==> config.mk <==
export PLATFORM = asap7
export DESIGN_NAME = gray_step_arb
export DESIGN_NICKNAME = d
export VERILOG_FILES = /design/src/rtl/gray_arb_pkg.sv /design/src/rtl/gray3_core.sv /design/src/rtl/gray_step_arb.sv
export SDC_FILE = /design/constraint.sdc
export NUM_CORES = 1
export LEC_CHECK = 0
export ABC_AREA = 1
export BUFFER_PORTS_ARGS = -buffer_cell BUFx2_ASAP7_75t_R
export CORE_MARGIN = 1.5
export CORE_UTILIZATION = 35
export CORNER = BC
export DETAILED_ROUTE_END_ITERATION = 8
export PLACE_DENSITY = 0.54
export SETUP_SLACK_MARGIN = 10.0
export SYNTH_ARGS = -nofsm -noshare
export SYNTH_HDL_FRONTEND = slang
export SYNTH_SLANG_ARGS = --single-unit
export TNS_END_PERCENT = 5
==> constraint.sdc <==
# times in ps, capacitances in fF
create_clock -name Clk -period 380 [get_ports Clk]
set_input_delay 0 -clock Clk [delete_from_list [all_inputs] [get_ports Clk]]
set_output_delay 0 -clock Clk [all_outputs]
set_load 2 [all_outputs]
==> src/rtl/gray_arb_pkg.sv <==
// -----------------------------------------------------------------------------
// gray_arb_pkg
// Shared definitions for the Gray-code step arbiter:
//   - state_t        : arbiter FSM state encoding (IDLE / RUN / DONE)
//   - GRAY_0..GRAY_7 : the 3-bit Gray sequence in stepping order
//   - CNT_W          : width of the remaining-step counter (holds 1..8)
//   - gray_succ()    : next code in the Gray sequence
//   - steps_to_count : maps a 3-bit step request to a counter load (0 -> 8)
// -----------------------------------------------------------------------------
package gray_arb_pkg;

    typedef enum logic [1:0] {
        ST_IDLE = 2'd0,
        ST_RUN  = 2'd1,
        ST_DONE = 2'd2
    } state_t;

    // A request of 0 means a full cycle of 8 steps, so the counter needs 4 bits.
    localparam int CNT_W = 4;

    // Gray sequence in stepping order: 0,1,3,2,6,7,5,4.
    localparam logic [2:0] GRAY_0 = 3'b000;
    localparam logic [2:0] GRAY_1 = 3'b001;
    localparam logic [2:0] GRAY_2 = 3'b011;
    localparam logic [2:0] GRAY_3 = 3'b010;
    localparam logic [2:0] GRAY_4 = 3'b110;
    localparam logic [2:0] GRAY_5 = 3'b111;
    localparam logic [2:0] GRAY_6 = 3'b101;
    localparam logic [2:0] GRAY_7 = 3'b100;

    function automatic logic [2:0] gray_succ(input logic [2:0] code);
        logic [2:0] nxt;
        case (code)
            GRAY_0:  nxt = GRAY_1;
            GRAY_1:  nxt = GRAY_2;
            GRAY_2:  nxt = GRAY_3;
            GRAY_3:  nxt = GRAY_4;
            GRAY_4:  nxt = GRAY_5;
            GRAY_5:  nxt = GRAY_6;
            GRAY_6:  nxt = GRAY_7;
            default: nxt = GRAY_0;
        endcase
        return nxt;
    endfunction

    function automatic logic [CNT_W-1:0] steps_to_count(input logic [2:0] steps);
        return (steps == 3'd0) ? CNT_W'(8) : CNT_W'(steps);
    endfunction

endpackage

==> src/rtl/gray3_core.sv <==
// -----------------------------------------------------------------------------
// gray3_core
// 3-bit Gray-code stepper. Advances one code per clock while En is high.
// Ports:
//   Clk   in   clock, all state on posedge
//   Reset in   synchronous active-high reset, Code -> 0
//   En    in   step enable
//   Code  out  current Gray code
//   Wrap  out  high on the cycle whose edge moves Code from 4 back to 0
// -----------------------------------------------------------------------------
module gray3_core
    import gray_arb_pkg::*;
(
    input  logic       Clk,
    input  logic       Reset,
    input  logic       En,
    output logic [2:0] Code,
    output logic       Wrap
);

    assign Wrap = En && (Code == GRAY_7);

    // NOTE: clocked state uses non-blocking assignments so every register
    // samples the pre-edge values, independent of statement order.
    always_ff @(posedge Clk) begin
        if (Reset) begin
            Code <= GRAY_0;
        end else if (En) begin
            Code <= gray_succ(Code);
        end
    end

endmodule

==> src/rtl/gray_step_arb.sv <==
// -----------------------------------------------------------------------------
// gray_step_arb
// Round-robin arbiter granting two requesters bursts of steps on a shared
// 3-bit Gray stepper. FSM: IDLE -> RUN (N steps) -> DONE (1 cycle) -> IDLE.
// Ports:
//   Clk      in   clock, all state on posedge
//   Reset    in   synchronous active-high reset
//   Req[1:0] in   request per requester
//   Steps0   in   step count for requester 0 (0 = 8), sampled at grant
//   Steps1   in   step count for requester 1 (0 = 8), sampled at grant
//   Gnt[1:0] out  one-hot grant, 00 when idle
//   Busy     out  high in RUN and DONE
//   Done     out  one-cycle pulse at burst completion
//   Code     out  current Gray code
//   Overflow out  sticky, set on the first 4 -> 0 wrap
// Build option:
//   GRAY_ARB_ABORT_EN : dropping the granted Req bit during RUN aborts the
//                       burst (Code frozen, back to IDLE, no Done pulse).
// -----------------------------------------------------------------------------
module gray_step_arb
    import gray_arb_pkg::*;
(
    input  logic       Clk,
    input  logic       Reset,
    input  logic [1:0] Req,
    input  logic [2:0] Steps0,
    input  logic [2:0] Steps1,
    output logic [1:0] Gnt,
    output logic       Busy,
    output logic       Done,
    output logic [2:0] Code,
    output logic       Overflow
);

    state_t           state_q, state_d;
    logic [1:0]       gnt_q, gnt_d;
    logic [CNT_W-1:0] cnt_q, cnt_d;
    logic             last_q, last_d;   // index of the requester served last
    logic             overflow_q;
    logic             step_en;
    logic             wrap;
    logic             pick;             // requester chosen by arbitration
    logic             abort;

    gray3_core u_core (
        .Clk   (Clk),
        .Reset (Reset),
        .En    (step_en),
        .Code  (Code),
        .Wrap  (wrap)
    );

    // On a tie the requester not served last wins.
    always_comb begin
        pick = 1'b0;
        case (Req)
            2'b01:   pick = 1'b0;
            2'b10:   pick = 1'b1;
            2'b11:   pick = ~last_q;
            default: pick = 1'b0;
        endcase
    end

`ifdef GRAY_ARB_ABORT_EN
    // gnt_q is one-hot in RUN, so masking Req with it isolates the granted bit.
    assign abort = (state_q == ST_RUN) && ((Req & gnt_q) == 2'b00);
`else
    assign abort = 1'b0;
`endif

    // NOTE: every output of this block gets a default first; without that a
    // path that skips an assignment would infer a latch.
    always_comb begin
        state_d = state_q;
        gnt_d   = gnt_q;
        cnt_d   = cnt_q;
        last_d  = last_q;
        step_en = 1'b0;
        case (state_q)
            ST_IDLE: begin
                if (Req != 2'b00) begin
                    state_d = ST_RUN;
                    gnt_d   = pick ? 2'b10 : 2'b01;
                    cnt_d   = steps_to_count(pick ? Steps1 : Steps0);
                    last_d  = pick;
                end
            end
            ST_RUN: begin
                if (abort) begin
                    // Pointer already moved at grant, so the aborted burst
                    // counts as served.
                    state_d = ST_IDLE;
                    gnt_d   = 2'b00;
                    cnt_d   = '0;
                end else begin
                    step_en = 1'b1;
                    cnt_d   = cnt_q - CNT_W'(1);
                    if (cnt_q == CNT_W'(1)) begin
                        state_d = ST_DONE;
                    end
                end
            end
            ST_DONE: begin
                // Always pass through IDLE, so no regrant on release.
                state_d = ST_IDLE;
                gnt_d   = 2'b00;
            end
            default: begin
                state_d = ST_IDLE;
                gnt_d   = 2'b00;
            end
        endcase
    end

    always_ff @(posedge Clk) begin
        if (Reset) begin
            state_q    <= ST_IDLE;
            gnt_q      <= 2'b00;
            cnt_q      <= '0;
            last_q     <= 1'b1;   // "last served = 1" makes requester 0 win the first tie
            overflow_q <= 1'b0;
        end else begin
            state_q    <= state_d;
            gnt_q      <= gnt_d;
            cnt_q      <= cnt_d;
            last_q     <= last_d;
            overflow_q <= overflow_q | wrap;
        end
    end

    assign Gnt      = gnt_q;
    assign Busy     = (state_q != ST_IDLE);
    assign Done     = (state_q == ST_DONE);
    assign Overflow = overflow_q;

endmodule

; ---- Word level (Yosys, flattened, before mapping)
; Cells that the tools add are included.
[classes]
n_addsub = 1
eq_ne = 14
mux = 13
bitwise = 3
n_reduce_logical = 11
[op_table]
columns = op, n
row1 = case mux 3 bit (7 select lines), 1
row2 = "== test 3 bit, second input constant", 4
row3 = two-way mux 2 bit, 4
row4 = two-way mux 4 bit, 2
row5 = case mux 2 bit (2 select lines), 2
row6 = case mux 4 bit (2 select lines), 1
row7 = AND reduction 2 bit, 4
row8 = "== test 2 bit, second input constant", 3
row9 = "== test 3 x 2 -> 1 bit, second input constant", 2
row10 = zero test 3 bit, 2
row11 = nonzero test 2 bit, 3
row12 = "== test 4 x 1 -> 1 bit, second input constant", 1
row13 = "!= test 2 bit, second input constant", 2
row14 = "subtractor 4 x 1 -> 4 bit, second input constant", 1
row15 = "== test 3 x 1 -> 1 bit, second input constant", 1
row16 = two-way mux 3 bit, 1
row17 = "== test 2 x 1 -> 1 bit, second input constant", 1
row18 = zero test 2 bit, 1
row19 = NOT 1 bit, 2
row20 = case mux 1 bit (2 select lines), 1
row21 = logical AND 1 bit, 1
row22 = two-way mux 1 bit, 1
row23 = OR 1 bit, 1
[totals]
regBits = 13
inputBits = 10
output_inout_bits = 8
word_cells = 48

; ---- Longest topological paths before layout
; Gate-level depths: netlist of run 1.
[depth]
word_depth = 7
mapped_depth = 7
mapped_depth_nobuf = 7

; ---- By module
; From an unflattened synthesis of run 1, not the netlist that was laid out.
[unflattened]
cells_unflattened = 101
area_unflattened_um2 = 12.174
[by_module_without_submodules]
columns = module, instances, cells_each, area_per_inst_um2, seq_area_each_um2
row1 = gray_step_arb, 1, 80, 9.258, 2.916
row2 = gray3_core, 1, 21, 2.916, 0.875

; ---- Worst setup path after synthesis of run 1
; No wires, ideal clock.
[synth_timing]
path_type = register to register
from = reg state_q[1]
to = reg cnt_q[3]
arrival_ps = 131.3
required_ps = 364.6
setup_slack_ps = 233.3
stages_incl_launch_ff = 8
path_buffers = 0
cell_sequence = DFFHQNx1 INVx4 NOR2x2 INVx4 OAI21x1 NOR2x1 NAND2x1 AOI21x1
[synth_between]
elab_chain_cells = 3
word_cells_on_any_way = 6
[synth_rtl]
columns = item, line
row1 = "start, declared", gray_step_arb.sv:35  ; state_t state_q, state_d;
row2 = "start signal, assigned", gray_step_arb.sv:123  ; state_q <= state_d;
row3 = == test 2 x 1 -> 1 bit or zero test 2 bit (tied branches), gray_step_arb.sv:79  ; case (state_q)
row4 = nonzero test 2 bit (no source line) or != test 2 bit (tied branches), n/a
row5 = AND reduction 2 bit (no source line), n/a
row6 = "end signal, assigned", gray_step_arb.sv:125  ; cnt_q <= cnt_d;
row7 = "end, declared", gray_step_arb.sv:37  ; logic [CNT_W-1:0] cnt_q, cnt_d;
; Several ways; a longest one is shown, not always the timed one.
; A chain may end at the register's enable or synchronous reset.

; ---- Worst setup path after layout of run 1
[layout_timing]
from = reg state_q[1]
to = reg cnt_q[0]
; The elaborated chain is that of the path after synthesis.

==> results of run 1 <==
power by group:
part	total, uW	leakage (uW)	internal (uW)	switching, uW
registers	67.0	0.00208	60.5	6.55
clock network	31.3	0.000174	14.0	17.3
logic	57.4	0.00589	27.7	29.7
total	156	0.00814	102	53.6
synthesized netlist by cell type (all sizes together) (2+ instances only):
cell	n	area share
AOI21	7	0.071
XNOR2	3	0.042
AND2	3	0.023
OA211	3	0.031
NOR2	13	0.10
BUF	2	0.019
INV	18	0.080
AND4	2	0.018
OAI21	4	0.041
AO21	5	0.038
NAND2	14	0.11
DFFHQN	13	0.33
OA21	3	0.027
worst paths after layout:
check        slack [ps]        from  endpoint  cells after the start
min                 0.6   Steps1[1]  cnt_q[1]                      5
max                 228  state_q[1]  cnt_q[0]                      7
max reg2reg         228  state_q[1]  cnt_q[0]                      7
min reg2reg          40      last_q    last_q                      1
flip-flops by register name (all words and copies together), names as in the netlist:
register,flops
cnt_q,4
last_q,1
state_q,2
Overflow,1
u_core.Code,3
Gnt,2
per-stage QoR:
stage | instances | power (uW) | instance area [um2]
floorplan | 96 | 117 | 11.4
global placement | 151 | 125 | 13.6
detailed placement | 151 | 125 | 13.6
CTS | 160 | 157 | 14.3
global route | 160 | 161 | 14.3
finish | 160 | 156 | 14.3
metal layers:
metal | global-route usage | wire length [um] | vias to the layer above
M1 | - | - | 351
M2 | 0.0633 | 74 | 400
M3 | 0.0670 | 91 | 27
M4 | 0.0159 | 11 | 17
M5 | 0.0150 | 13 | 0
M6 | 0 | 0 | 0
M7 | 0 | 0 | -
area by class of cell:
type | count | area share
Timing Repair Buffer | 22 | 0.112
Inverter | 18 | 0.0644
Clock buffer | 4 | 0.0204
Multi-Input combinational cell | 63 | 0.456
Tap cell | 40 | 0.0817
Sequential cell | 13 | 0.266
timing repair:
action | CTS | global route
hold buffers | 5 | 0
setup buffers | 0 | 0
endpoints found under the hold margin | 6 | 0
kinds of logic after synthesis:
logic type | Yosys count
AND/OR/NAND/NOR | 35
XOR/XNOR | 4
AO/OA/AOI/OAI | 24
buffers and inverters | 20
flip-flops | 13
critical path: stages, from the launching register on:
cell	delay [ps]
DFFHQNx1	55
INVx4	9
NOR2x2	20
INVx4	14
OAI21x1	11
OAI22x1	11
BUFx2	16
AOI21x1	8
==> out/results.ini, run 1 <==
[final_layout]
fin_nets = 131
seqCellArea_um2 = 3.79
final_common_cell = BUFx2
antenna_cells = 0
final_util = 0.466
syn_to_final_growth_pct = 24.9
layout-drive-gt1-share = 0.383
final_cell_mix = 26 x BUFx2, 14 x NAND2x1, 13 x DFFHQNx1, 13 x INVx1, 12 x NOR2x1
multi_input_area_um2 = 6.50
nFillCells = 182

[grt]
overflow = 0
grt_max_degree = 9
grtUsageTotal = 0.0330
grt_pass1_vias = 783
grt_pass1_wl_um = 326

[route]
drc = 0
routed_wirelength_um = 191
wl_per_cell_um = 1.19
firstDrtPassIters = 2
ant_nets = 0
route.vias.total = 795
post_drt_via_cell_ratio = 4.97
drt_iter0_markers = 9

[cts]
clock_latency_ps = 31
numCtsBuffers = 3
path_clk_slew_ps = 18
cts_tree = built
cts_sinks = 13
root_buffer = BUFx2
clk_path_buf_depth = 2
ctsResizeCount = 0
htreeDepth = 1

[sta]
setup_viol_count_final = 0
fin_ws_ps = 228
fmax_ghz = 6.57
finalCritPeriodShare = 0.401
finalClockSkew_ps = 1.68
whs_ps = 0.619
hold_viol = 0
rsz0062_at_grt = false
slew_headroom = 0.830
finalSetupTns_ps = 0
tightest_slew_ps = 54.3
period_needed_ps = 152
slew_viol_final = 0

[place]
gp_congestion = 0.480
hpwlAfterDp_um = 163
place_ws_ps = 225
portBuffers = 17

[die]
die_h_um = 8.71
die-area_um2 = 75.9
fp-row-count = 20
die_x_um = 8.71
initial_utilization = 0.373
ios = 18
core_um2 = 30.6

[yosys]
syn_area_per_cell_um2 = 0.119
synth_area_um2 = 11.4
synth_xor_area_frac = 0.0561
synth-adder-area-share = 0
ys_warn_count = 1
synth_top_flop_cell = DFFHQNx1
synthSimpleGateAreaFrac = 0.282
syn-num-nets = 106
ys_async_sr_fraction = 0
syn_inst = 96
ys_types = 23
synth_compound_area_frac = 0.231
yosysSeqAreaShare = 0.332
synth-seq-cells = 13
synth_comb_area_leader = simple AND/OR/NAND/NOR gates

[pwr]
leakage_uw = 0.00814
irDropWorstVdd_mv = 4.59
powerDensity_mw_per_mm2 = 10900

[worst_setup_path]
crit_arrival_ps = 177
crit_type = flop to flop
cp-start-kind = flop
required_ps = 405
end_kind = flop
worstPathMaxFanout = 8

[hold_path]
min_path_type = input port to flop

[job]
cap_violations = 0

[outcome]
outcome = completed

(Power assumes the default switching activity.)
==> run 2, diff against run 1 <==
Clock period 380 ps to 150 ps, I/O delays scaled along.
==> run 2 against run 1 <==
Against the previous run: total power grew to 2.6 times the previous value; die area is the same; flip-flop and latch count is the same; setup slack lost 210 ps; via count grew 7.8%; non-clock buffer count grew 11; maximum frequency grew 12%; combinational power grew to 2.8 times the previous value; core utilization grew 3.3 points; critical path depth shrank 1; largest cell class unchanged.
==> out/results.ini, run 2 (same netlist as run 1, synthesis figures left out) <==
[route]
routed_wirelength_um = 214  ; +12%
wl_m4_um = 13  ; +18%
drt_iter0_markers = 13  ; +4
drc = 0  ; unchanged
firstDrtPassIters = 2  ; unchanged
wl_m3_um = 101  ; +11%
wl_per_cell_um = 1.25  ; +4.8%
ant_nets = 0  ; unchanged
post_drt_via_cell_ratio = 5.01  ; +0.86%
m2Wirelength_um = 80  ; +8.1%
route.vias.total = 857  ; +7.8%

[die]
fp-row-count = 20  ; unchanged
initial_utilization = 0.373  ; unchanged
die_h_um = 8.71  ; unchanged
die_x_um = 8.71  ; unchanged
die-area_um2 = 75.9  ; unchanged
ios = 18  ; unchanged
core_um2 = 30.6  ; unchanged

[worst_setup_path]
crit_start = last_q
path_cells = OAI21x1 > NAND2x1 > NAND2x1 > NOR2x1 > NAND2x1 > AOI21x1
end_kind = flop
required_ps = 182  ; -223 ps
max_stage_delay_ps = 46  ; -9 ps
cp_common_cell = NAND2x1
crit_buf_inv = 0  ; -3
timing.rr.start = last_q
crit_slowest_cell = DFFHQNx1
worstPathMaxFanout = 6  ; -2
cp-start-kind = flop
crit_arrival_ps = 167  ; -9 ps
crit_type = flop to flop
crit_family = simple AND/OR/NAND/NOR gates

[grt]
grt_max_degree = 9  ; unchanged
use_m3 = 0.0714  ; +0.00441
overflow = 0  ; unchanged
grt.m2_usage = 0.0695  ; +0.00626
grt_pass1_vias = 852  ; +8.8%
busiest_layer = M3
grt_pass1_wl_um = 361  ; +11%
use_m4 = 0.0175  ; +0.00159
grtUsageTotal = 0.0366  ; +0.00360

[pwr]
total_power_uw = 411  ; +160%
leakage_uw = 0.00921  ; +13%
irDropWorstVdd_mv = 11.6  ; +150%
powerDensity_mw_per_mm2 = 26900  ; +150%

[place]
hpwlAfterDp_um = 170  ; +4.0%
dp.cells = 153  ; +1.3%
portBuffers = 17  ; unchanged
gp_congestion = 0.462  ; -3.8%
place_ws_ps = 8.17  ; -217 ps

[sta]
finalSetupTns_ps = 0  ; unchanged
fin_ws_ps = 14.0  ; -214 ps
slew_viol_final = 0  ; unchanged
tightest_slew_ps = 44.9  ; -9.45 ps
period_needed_ps = 136  ; -16.3 ps
finalCritPeriodShare = 0.906  ; +0.506
hold_viol = 0  ; unchanged
setup_viol_count_final = 0  ; unchanged
fmax_ghz = 7.35  ; +12%
rsz0062_at_grt = true
finalClockSkew_ps = 2.43  ; +0.750 ps
slew_headroom = 0.860  ; +0.0295

[final_layout]
final_cells = 171  ; +6.9%
final_cell_mix = 29 x BUFx2, 14 x NAND2x1, 13 x INVx1
largest_reg_flops = 4  ; unchanged
nFillCells = 178  ; -2.2%
final_util = 0.499  ; +0.0329
antenna_cells = 0  ; unchanged
largest_register = cnt_q
largestRegisters = cnt_q: 4 flops, u_core.Code: 3 flops
final_common_cell = BUFx2
fin_nets = 142  ; +8.4%
syn_to_final_growth_pct = 33.7
layout-drive-gt1-share = 0.450  ; +0.0670

[hold_path]
min_path_type = input port to flop
hold_path_startpoint = Steps0[2]

[cts]
cts_sinks = 13  ; unchanged
numCtsBuffers = 3  ; unchanged
path_clk_slew_ps = 19  ; +2 ps
htreeDepth = 1  ; unchanged
cts_tree = built
root_buffer = BUFx2
clock_latency_ps = 32  ; about the same
clk_path_buf_depth = 2  ; unchanged

[job]
cap_violations = 0  ; unchanged

[outcome]
outcome = completed

==> run 2: cell types whose count changed in the layout (fill, tap and decap cells not counted), sizes merged <==
cell,previous run,this run
BUF,26,37
==> run 2: where the power goes <==
part | switching [uW] | internal [uW] | leakage (uW)
Clock | 46.4 | 35.5 | 0.000174
Combinational | 78.7 | 80.4 | 0.00692
Sequential | 16.6 | 153 | 0.00212
==> run 2: path summary, 6_finish.rpt <==
check        slack, ps        to  cells past startpoint
min reg2reg         39    last_q                      1
min                  1  cnt_q[2]                      5
max                 14  cnt_q[3]                      6
max reg2reg         14  cnt_q[3]                      6
==> run 2: what timing repair did <==
item,CTS,global route
endpoints found under the setup margin,0,3
endpoints found under the hold margin,6,0
setup buffers,0,5
gates resized for setup,0,3
hold buffers,9,0
==> run 2: final cells by class <==
class                      instances  area, um2  area share
multi-input combinational         63       6.52       0.427
sequential                        13       3.81       0.249
timing repair buffer              33       2.58       0.169
tap                               40       1.17      0.0763
inverter                          18      0.919      0.0601
clock buffer                       4      0.292      0.0191
==> run 2: routing by layer <==
layer | share of wire | up-vias
M5 | 0.089 | 0
M7 | 0 | -
M2 | 0.37 | 437
M3 | 0.47 | 29
M6 | 0 | 0
M4 | 0.061 | 18
M1 | - | 373
==> run 2: worst register-to-register path, stage by stage (launching register included) <==
cell      delay (ps)
DFFHQNx1          46
OAI21x1           29
NAND2x1           18
NAND2x1           14
NOR2x1            11
NAND2x1           11
AOI21x1            7
==> run 2: stage by stage <==
| step | hold WS [ps] | cell area [um2] |
|---|---|---|
| after floorplan | 13.9 | 11.4 |
| after global placement | 18.0 | 13.8 |
| after detailed placement | 17.6 | 13.8 |
| after CTS | 1.27 | 14.8 |
| after global routing | 2.42 | 15.3 |
| final | 1.42 | 15.3 |
